===== config.mk =====
export PLATFORM = ihp-sg13g2
export DESIGN_NAME = alu_cmd_sequencer
export DESIGN_NICKNAME = d
export VERILOG_FILES = /design/src/rtl/alu_cmd_sequencer.sv
export SDC_FILE = /design/constraint.sdc
export NUM_CORES = 1
export LEC_CHECK = 0
export BUFFER_PORTS_ARGS = -buffer_cell sg13g2_buf_2
export CAP_MARGIN = 15
export CELL_PAD_IN_SITES_DETAIL_PLACEMENT = 2
export CELL_PAD_IN_SITES_GLOBAL_PLACEMENT = 2
export CORE_AREA = 18 18 158 119
export CTS_BUF_LIST = sg13g2_buf_4 sg13g2_buf_8 sg13g2_buf_16
export CTS_CLUSTER_DIAMETER = 60
export DETAILED_ROUTE_END_ITERATION = 10
export DIE_AREA = 0 0 176 137
export PLACE_DENSITY = 0.89
export SYNTH_ARGS = -nofsm -noshare
export SYNTH_HDL_FRONTEND = slang
export SYNTH_SLANG_ARGS = --single-unit

===== constraint.sdc =====
create_clock -name i_clock -period 1.8 [get_ports i_clock]
set_input_delay 0.18 -clock i_clock [delete_from_list [all_inputs] [get_ports i_clock]]
set_output_delay 0.18 -clock i_clock [all_outputs]
set_load 0.01 [all_outputs]

===== src/rtl/alu_cmd_sequencer.sv =====
// -----------------------------------------------------------------------------
// alu_cmd_sequencer
//
// Purpose:
//   Sits between a byte-oriented serial link and a combinational ALU. Three
//   received bytes form one command: operand A, operand B and an opcode. The
//   operands and opcode are held in registers that feed the ALU directly. One
//   cycle after the opcode arrives, the ALU result is captured and sent back
//   over the link, followed by a flag byte {err, 0..., zero, carry}.
//   A stalled command (idle too long between bytes) is abandoned silently.
//   Bytes that arrive while a command is executing or transmitting are
//   dropped and recorded in a sticky overrun flag.
//
// Ports:
//   i_clock      - single rising-edge clock
//   i_reset      - synchronous active-high reset (wins over every other input)
//   i_rx_data    - received byte, valid while i_rx_valid is high
//   i_rx_valid   - one-cycle receive strobe
//   o_a, o_b     - registered ALU operands
//   o_op         - registered ALU opcode
//   i_alu_res    - combinational ALU result
//   i_alu_carry  - combinational ALU carry
//   o_tx_data    - byte offered to the transmitter
//   o_tx_start   - one-cycle request to transmit o_tx_data
//   i_tx_done    - one-cycle strobe: transmitter finished a byte
//   o_busy       - high whenever a command is in progress (state != WAIT_A)
//   o_overrun    - sticky: a received byte was dropped
// -----------------------------------------------------------------------------
module alu_cmd_sequencer #(
    parameter int DATA_WIDTH     = 8,
    parameter int OP_WIDTH       = 6,
    parameter int TIMEOUT_CYCLES = 1000000
) (
    input  logic                  i_clock,
    input  logic                  i_reset,
    input  logic [DATA_WIDTH-1:0] i_rx_data,
    input  logic                  i_rx_valid,
    output logic [DATA_WIDTH-1:0] o_a,
    output logic [DATA_WIDTH-1:0] o_b,
    output logic [OP_WIDTH-1:0]   o_op,
    input  logic [DATA_WIDTH-1:0] i_alu_res,
    input  logic                  i_alu_carry,
    output logic [DATA_WIDTH-1:0] o_tx_data,
    output logic                  o_tx_start,
    input  logic                  i_tx_done,
    output logic                  o_busy,
    output logic                  o_overrun
);

    // -------------------------------------------------------------------------
    // Constants
    // -------------------------------------------------------------------------
    localparam int CNT_W = (TIMEOUT_CYCLES > 1) ? $clog2(TIMEOUT_CYCLES) : 1;
    localparam logic [CNT_W-1:0] CNT_LAST = CNT_W'(TIMEOUT_CYCLES - 1);

    // Accepted opcodes, 6 bits each, packed so they can be walked by index:
    // ADD, SUB, AND, OR, XOR, NOR, SRA, SRL.
    localparam int NUM_OPS = 8;
    localparam logic [NUM_OPS*6-1:0] VALID_OPS = {
        6'b000010,  // SRL
        6'b000011,  // SRA
        6'b100111,  // NOR
        6'b100110,  // XOR
        6'b100101,  // OR
        6'b100100,  // AND
        6'b100010,  // SUB
        6'b100000   // ADD
    };

    typedef enum logic [2:0] {
        WAIT_A,
        WAIT_B,
        WAIT_OP,
        EXEC,
        SEND_RES,
        WAIT_RES,
        SEND_FLG,
        WAIT_FLG
    } state_t;

    // -------------------------------------------------------------------------
    // State and registered outputs
    // -------------------------------------------------------------------------
    state_t                  state_reg;
    logic [DATA_WIDTH-1:0]   a_reg;
    logic [DATA_WIDTH-1:0]   b_reg;
    logic [OP_WIDTH-1:0]     op_reg;
    logic [DATA_WIDTH-1:0]   tx_data_reg;
    logic                    tx_start_reg;
    logic                    busy_reg;
    logic                    overrun_reg;
    logic [CNT_W-1:0]        timeout_cnt_reg;

    // Captured execution results
    logic [DATA_WIDTH-1:0]   res_reg;
    logic                    carry_reg;
    logic                    zero_reg;
    logic                    err_reg;

    // -------------------------------------------------------------------------
    // Opcode decode: one comparator per legal opcode, error if none match
    // -------------------------------------------------------------------------
    logic [NUM_OPS-1:0] op_match;

    generate
        for (genvar gi = 0; gi < NUM_OPS; gi++) begin : g_op_decode
            assign op_match[gi] = (op_reg == OP_WIDTH'(VALID_OPS[gi*6 +: 6]));
        end
    endgenerate

    // Values captured at the end of EXEC. An illegal opcode suppresses the
    // whole result so the host never sees a half-meaningful answer.
    logic                  err_next;
    logic [DATA_WIDTH-1:0] res_next;
    logic                  carry_next;
    logic                  zero_next;

    always_comb begin
        err_next   = ~|op_match;
        res_next   = err_next ? '0 : i_alu_res;
        carry_next = err_next ? 1'b0 : i_alu_carry;
        zero_next  = err_next ? 1'b0 : (i_alu_res == '0);
    end

    // Flag byte: err in the MSB, zero in bit 1, carry in bit 0, rest zero.
    logic [DATA_WIDTH-1:0] flag_byte;

    always_comb begin
        flag_byte               = '0;
        flag_byte[DATA_WIDTH-1] = err_reg;
        flag_byte[1]            = zero_reg;
        flag_byte[0]            = carry_reg;
    end

    // Receive bytes are only meaningful while collecting a command.
    logic rx_accept_state;

    always_comb begin
        rx_accept_state = (state_reg == WAIT_A) ||
                          (state_reg == WAIT_B) ||
                          (state_reg == WAIT_OP);
    end

    // -------------------------------------------------------------------------
    // Sequencer FSM
    // -------------------------------------------------------------------------
    always_ff @(posedge i_clock) begin
        if (i_reset) begin
            state_reg       <= WAIT_A;
            a_reg           <= '0;
            b_reg           <= '0;
            op_reg          <= '0;
            tx_data_reg     <= '0;
            tx_start_reg    <= 1'b0;
            busy_reg        <= 1'b0;
            overrun_reg     <= 1'b0;
            timeout_cnt_reg <= '0;
            res_reg         <= '0;
            carry_reg       <= 1'b0;
            zero_reg        <= 1'b0;
            err_reg         <= 1'b0;
        end else begin
            // o_tx_start is a single-cycle pulse unless a state re-asserts it.
            tx_start_reg <= 1'b0;

            if (i_rx_valid && !rx_accept_state) begin
                overrun_reg <= 1'b1;
            end

            case (state_reg)
                WAIT_A: begin
                    timeout_cnt_reg <= '0;
                    if (i_rx_valid) begin
                        a_reg     <= i_rx_data;
                        busy_reg  <= 1'b1;
                        state_reg <= WAIT_B;
                    end
                end

                // An rx byte in the timeout cycle is still accepted, so the
                // receive check comes before the timeout check.
                WAIT_B: begin
                    if (i_rx_valid) begin
                        b_reg           <= i_rx_data;
                        timeout_cnt_reg <= '0;
                        state_reg       <= WAIT_OP;
                    end else if (timeout_cnt_reg == CNT_LAST) begin
                        timeout_cnt_reg <= '0;
                        busy_reg        <= 1'b0;
                        state_reg       <= WAIT_A;
                    end else begin
                        timeout_cnt_reg <= timeout_cnt_reg + CNT_W'(1);
                    end
                end

                WAIT_OP: begin
                    if (i_rx_valid) begin
                        op_reg          <= i_rx_data[OP_WIDTH-1:0];
                        timeout_cnt_reg <= '0;
                        state_reg       <= EXEC;
                    end else if (timeout_cnt_reg == CNT_LAST) begin
                        timeout_cnt_reg <= '0;
                        busy_reg        <= 1'b0;
                        state_reg       <= WAIT_A;
                    end else begin
                        timeout_cnt_reg <= timeout_cnt_reg + CNT_W'(1);
                    end
                end

                // The ALU has had one full cycle on the new opcode. The result
                // byte and its start pulse are loaded here so they appear
                // during SEND_RES, two cycles after the opcode strobe.
                EXEC: begin
                    res_reg      <= res_next;
                    carry_reg    <= carry_next;
                    zero_reg     <= zero_next;
                    err_reg      <= err_next;
                    tx_data_reg  <= res_next;
                    tx_start_reg <= 1'b1;
                    state_reg    <= SEND_RES;
                end

                SEND_RES: begin
                    state_reg <= WAIT_RES;
                end

                WAIT_RES: begin
                    if (i_tx_done) begin
                        tx_data_reg  <= flag_byte;
                        tx_start_reg <= 1'b1;
                        state_reg    <= SEND_FLG;
                    end
                end

                SEND_FLG: begin
                    state_reg <= WAIT_FLG;
                end

                WAIT_FLG: begin
                    if (i_tx_done) begin
                        timeout_cnt_reg <= '0;
                        busy_reg        <= 1'b0;
                        state_reg       <= WAIT_A;
                    end
                end

                default: begin
                    timeout_cnt_reg <= '0;
                    busy_reg        <= 1'b0;
                    state_reg       <= WAIT_A;
                end
            endcase
        end
    end

    // -------------------------------------------------------------------------
    // Outputs
    // -------------------------------------------------------------------------
    assign o_a        = a_reg;
    assign o_b        = b_reg;
    assign o_op       = op_reg;
    assign o_tx_data  = tx_data_reg;
    assign o_tx_start = tx_start_reg;
    assign o_busy     = busy_reg;
    assign o_overrun  = overrun_reg;

endmodule


==> run_results.csv, run 1 <==
group,metric,value,unit
cts,cts_hold_buf,0,
pwr,p_clk_frac,0.473,
sta,rsz0062_at_grt,"no",
floorplanning,taps,0,
cts,root_buffer,"buf_8",
sta,clock.fmax,642,MHz
outcome,violations,"max-fanout violations",
sta,hold_ws,0.0733,ns
drt,drt-initial-drc-count,132,
setup_path,crit_start,"state_reg[0]",
setup_path,path_class,"reg2reg",
setup_path,worstPathMaxFanout,8,
synthesis,yosysUniqueCellTypes,27,
cts,postCtsSetupBuffers,0,
sta,skew,0.00271,ns
synthesis,synth_area_leaders,"dfrbpq_1 (54%), nand2_1 (9.0%), a21oi_1 (5.9%)",
floorplanning,std_cell_rows,26,
cts,cts_buffers,17,
cts,clk_latency,0.29,ns
sta,setup_tns,0,ns
synthesis,yosysSeqAreaShare,0.541,
final_layout,n_antenna_cell,0,
job,cap_viol_max_count,0,
cts,h-tree-depth,4,
global_route,grt_max_degree,17,
pwr,pwr-share-comb,0.053,
place,place_congestion,0.472,
floorplanning,die_y,137,um
floorplanning,dieWidth,176,um
global_route,grt_pass1_vias,3018,
final_layout,nets,481,
sta,drv_slew,0,
synthesis,yosys_warnings,1,
pwr,leakage,451,nW
place,place_area,6220,um2
final_layout,largest_reg_flops,20,
drt,vias,2622,
setup_path,cp-end-kind,"flip-flop",
floorplanning,pin_count,54,
global_route,antenna_found_initial,0,
pwr,switching_power,0.661,mW
setup_path,crit_arrival,1.71,ns
worst_hold_path,hold_class,"in2reg",
sta,fanout_violations,1,
place,port_buffers,53,
final_layout,layout-drive-gt1-share,0.156,
drt,route.metal3.wl,5.91,mm
setup_path,startpoint_type,"flip-flop",
sta,hold_violations,0,
cts,clk_pin_slew,0.03,ns
pwr,p_sw_frac,0.170,
synthesis,yosys.area.top_type,"dfrbpq_1",
floorplanning,initial_utilization,0.389,
sta,slew_headroom,0.837,
setup_path,r2r-start,"state_reg[0]",
final_layout,areaGrowthSynthToFinish,30.9,%
synthesis,ys_ff_latch,59,
setup_path,critPathRequiredTime,1.96,ns
sta,min_period,1.56,ns
final_layout,finalInstanceArea,6990,um2
cts,cts_buffer_depth,2,
pwr,power_density,557,nW/um2
drt,wire_per_inst,28.2,um
pwr,p_int,3.23,mW
drt,drc,0,
drt,via_per_inst,5.66,
outcome,status,"finished, violations left",
global_route,grt_pass1_wl,20.8,mm
floorplanning,core,13700,um2
sta,setup_viol,0,
drt,dr.pass1.iters,4,
drt,topRoutingLayerUsed,"Metal4",
cts,clock-sinks,59,
cts,cts_tree,"built",
cts,cts.repair.resized,0,
pwr,vdd_drop_max,12500,uV
pwr,power_frac_seq,0.474,
floorplanning,dieArea,24100,um2
global_route,grt_use_total,0.0763,
drt,wl,13.0,mm
drt,wl_metal2,6.84,mm
synthesis,syn_area,5340,um2
drt,ant_nets,0,
worst_hold_path,min-delay-start,"i_rx_data[7]",
drt,wl_metal4,298,um
synthesis,syn_inst,326,
place,dp_hpwl,9.27,mm
sta,finalCritPeriodShare,0.865,
synthesis,syn_area_per_cell,16.4,um2
global_route,grt-ovfl-total,0,
synthesis,netlist.area_leader.share,0.541,
sta,worst_pin_slew,0.408,ns
==> worst max-delay path: stages, from the launching register on <==
cell and delay, ns:
dfrbpq_1 0.22, buf_1 0.19, buf_1 0.20, nand2b_1 0.11, a21oi_1 0.11, o21ai_1 0.21, nand2b_1 0.26, o21ai_1 0.13
==> placed cells by master, fill, tap and decap left out, drive strengths merged <==
master | synthesis | final
nor2 | 38 | 38
a22oi | 7 | 7
nor2b | 5 | 5
inv | 8 | 13
or2 | 6 | 6
xor2 | 3 | 3
nand4 | 6 | 6
o21ai | 5 | 5
tiehi | 1 | 59
nor4 | 12 | 12
or4 | 1 | 1
nand3 | 12 | 12
and4 | 2 | 2
and2 | 3 | 3
a221oi | 3 | 3
nand3b | 2 | 2
dfrbpq | 59 | 59
nand2b | 7 | 7
buf | 14 | 88
xnor2 | 16 | 16
nor3 | 13 | 13
a21oi | 35 | 35
nand2 | 66 | 66
a21o | 2 | 2
==> power groups by stage <==
stage	Combinational [mW]	Sequential (mW)	Clock, mW
floorplan	0.114	1.86	0
global route	0.233	1.85	1.93
finish	0.206	1.85	1.84
global placement	0.190	1.86	0
detailed placement	0.196	1.86	0
CTS	0.204	1.85	1.87
==> metrics by stage <==
| step | power [mW] | cells | util | setup WS [ns] |
|---|---|---|---|---|
| 6_report | 3.90 | 463 | 0.509 | 0.243 |
| 3_5_place_dp | 2.06 | 441 | 0.453 | 0.328 |
| 3_3_place_gp | 2.05 | 441 | 0.453 | 0.470 |
| 4_1_cts | 3.92 | 463 | 0.509 | 0.250 |
| 5_1_grt | 4.01 | 463 | 0.509 | 0.0979 |
| 2_1_floorplan | 1.98 | 384 | - | 0.663 |
==> metal layers <==
metal | track usage | up-vias
Metal1 | - | 1362
Metal4 | 0 | 0
Metal2 | 0.189 | 1226
Metal3 | 0.123 | 34
Metal5 | 0 | -
==> synth_stat cells, drive strengths merged <==
| cell type | count |
|---|---|
| or4 | 1 |
| a22oi | 7 |
| a21o | 2 |
| nor3 | 13 |
| nor2 | 38 |
| and4 | 2 |
| o21ai | 5 |
| nand3 | 12 |
| nand2b | 7 |
| nand3b | 2 |
| tiehi | 1 |
| nand2 | 66 |
| nand4 | 6 |
| a221oi | 3 |
| inv | 8 |
| nor4 | 12 |
| or2 | 6 |
| nor2b | 5 |
| xor2 | 3 |
| dfrbpq | 59 |
| and2 | 3 |
| a21oi | 35 |
| xnor2 | 16 |
| buf | 14 |
==> logic make-up after synthesis <==
logic type,share of synthesized area
XOR/XNOR,0.0516
other,0.00136
AO/OA/AOI/OAI,0.0951
buffers and inverters,0.0377
flip-flops,0.541
AND/OR/NAND/NOR,0.273
==> final cells by class <==
cell class / count / area [um2]
fillers: 864 / 6740
flip-flops and latches: 59 / 2890
multi-input cells: 244 / 2240
clock buffers: 17 / 749
repair buffers: 71 / 611
tie cells: 59 / 428
inverters: 8 / 43.5
clock inverters: 5 / 27.2
==> path summary, 6_finish.rpt <==
check / slack, ns / to / depth (start not counted)
worst max-delay path: 0.24 / timeout_cnt_reg[19] / 7
worst min-delay path: 0.07 / o_b[7] / 3
worst max register to register: 0.24 / timeout_cnt_reg[19] / 7
worst min register to register: 0.30 / o_overrun / 2
Power figures use the tool's default switching activity.
==> run 2, diff against run 1 <==
==> constraint.sdc (replaced) <==
create_clock -name i_clock -period 1.8 [get_ports i_clock]
set_input_delay 0.54 -clock i_clock [delete_from_list [all_inputs] [get_ports i_clock]]
set_output_delay 0.54 -clock i_clock [all_outputs]
set_load 0.01 [all_outputs]
==> run 2 against run 1 <==
The flow still finishes with violations (max-fanout violations). Critical path depth unchanged. Final cell count up 0.43%. Die area unchanged. Clock power about the same. Clock skew up 0.0016 ns. Sequential power about the same. Utilization up 0.11 points. Via count down 0.50%. Sequential share of layout area down 0.086 points. Critical path type unchanged. Largest cell class unchanged.
==> run_results.csv, run 2 (synthesis gave the netlist of run 1 again) <==
group,metric,value,unit
outcome,status,"finished, violations left",
outcome,violations,"max-fanout violations",
sta,finalCritPeriodShare,0.794,
sta,fanout_violations,1,
setup_path,crit_arrival,1.58,ns
drt,via_per_inst,5.61,
pwr,vdd_drop_max,16800,uV
drt,drc,0,
place,port_buffers,53,
pwr,leakage,447,nW
sta,finalWorstSetupSlack,0.372,ns
sta,setup_viol,0,
place,dp_hpwl,9.04,mm
setup_path,critPathRequiredTime,1.95,ns
sta,drv_slew,0,
cts,postCtsSetupBuffers,0,
drt,vias,2609,
final_layout,final_common_cell,"nand2_1",
floorplanning,dieArea,24100,um2
cts,cts_buffer_depth,2,
place,pre_cts_ws,0.147,ns
setup_path,crit_path_max_incr_delay,0.28,ns
final_layout,final_util,0.510,
floorplanning,std_cell_rows,26,
floorplanning,core,13700,um2
sta,setup_tns,0,ns
cts,cts_buffers,17,
pwr,power_density,554,nW/um2
sta,min_period,1.43,ns
global_route,grt_use_total,0.0703,
cts,cts_hold_buf,0,
setup_path,slowest_stage,"dfrbpq_1",
sta,hold_ws,0.295,ns
drt,ant_nets,0,
sta,rsz0062_at_grt,"no",
floorplanning,die_y,137,um
final_layout,final_cell_mix,"nand2_1 (66), dfrbpq_1 (59), tiehi (59)",
floorplanning,taps,0,
global_route,antenna_found_initial,0,
final_layout,n_antenna_cell,0,
cts,root_buffer,"buf_8",
cts,h-tree-depth,4,
sta,hold_violations,0,
drt,dr.pass1.iters,4,
floorplanning,dieWidth,176,um
final_layout,nets,483,
cts,clock-sinks,59,
global_route,grt_pass1_vias,2992,
floorplanning,initial_utilization,0.389,
setup_path,cp-end-kind,"flip-flop",
setup_path,path_class,"reg2reg",
drt,wire_per_inst,25.6,um
setup_path,critPathTopFamily,"buffers and inverters",
sta,clock.fmax,700,MHz
cts,cts_tree,"built",
cts,clk_latency,0.29,ns
drt,wl,11.9,mm
global_route,grt_pass1_wl,19.2,mm
setup_path,cp_num_buf_inv,2,
sta,worst_pin_slew,0.352,ns
drt,drt-initial-drc-count,119,
setup_path,path_cells,"buf_1, nand3b_1, o21ai_1, nand2_1, buf_1, a21oi_1, a221oi_1",
worst_hold_path,hold_class,"reg2reg",
sta,skew,0.00431,ns
job,cap_viol_max_count,0,
floorplanning,pin_count,54,
global_route,grt_max_degree,17,
cts,cts.repair.resized,0,
place,place_congestion,0.478,
final_layout,layout-drive-gt1-share,0.155,
sta,slew_headroom,0.859,
global_route,grt-ovfl-total,0,
setup_path,startpoint_type,"flip-flop",
cts,clk_pin_slew,0.03,ns
setup_path,worstPathMaxFanout,8,
final_layout,areaGrowthSynthToFinish,31.2,%
final_layout,largest_reg_flops,20,
setup_path,crit_path_frequent_cell,"buf_1",
[run 2: final timing paths]
check | depth (start not counted) | endpoint | slack (ns) | startpoint
max | 7 | o_tx_data[7] | 0.37 | state_reg[2]
min | 2 | o_a[6] | 0.30 | o_a[6]
max reg2reg | 7 | o_tx_data[7] | 0.37 | state_reg[2]
min reg2reg | 2 | o_a[6] | 0.30 | o_a[6]
[run 2: worst min-delay path: cells and delay by family, from the launching register on]
kind	cells	cell delay (ns)
AOI/OAI and AO/OA	1	0.05
and+or+nand+nor	1	0.03
DFF	1	0.17
[run 2: area by class of cell]
cell class              instances  area (um2)
tie cells                      59         428
clock buffers                  17         749
clock inverters                 5        27.2
inverters                       8        43.5
repair buffers                 73         626
multi-input cells             244        2240
flip-flops and latches         59        2890
fillers                       884        6720
[run 2: power breakdown]
| part | switching [mW] | internal, mW | total, mW |
|---|---|---|---|
| sequential | 0.0201 | 1.83 | 1.85 |
| combinational | 0.125 | 0.0699 | 0.195 |
| clock | 0.505 | 1.34 | 1.84 |
[run 2: routing by layer]
layer   part of all wire  up-vias  global-route usage  wire length (um)
Metal3              0.46       26               0.112              5430
Metal4            0.0095        0                   0               113
Metal1                 -     1370                   -                 -
Metal5                 0        -                   0                 0
Metal2              0.53     1213               0.176              6340
[run 2: through the flow]
| stage | power, mW | instances | cell area (um2) |
|---|---|---|---|
| global placement | 2.05 | 443 | 6230 |
| finish | 3.88 | 465 | 7010 |
| floorplan | 1.98 | 384 | 5760 |
| CTS | 3.91 | 465 | 7010 |
| global route | 4.00 | 465 | 7010 |
| detailed placement | 2.06 | 443 | 6230 |
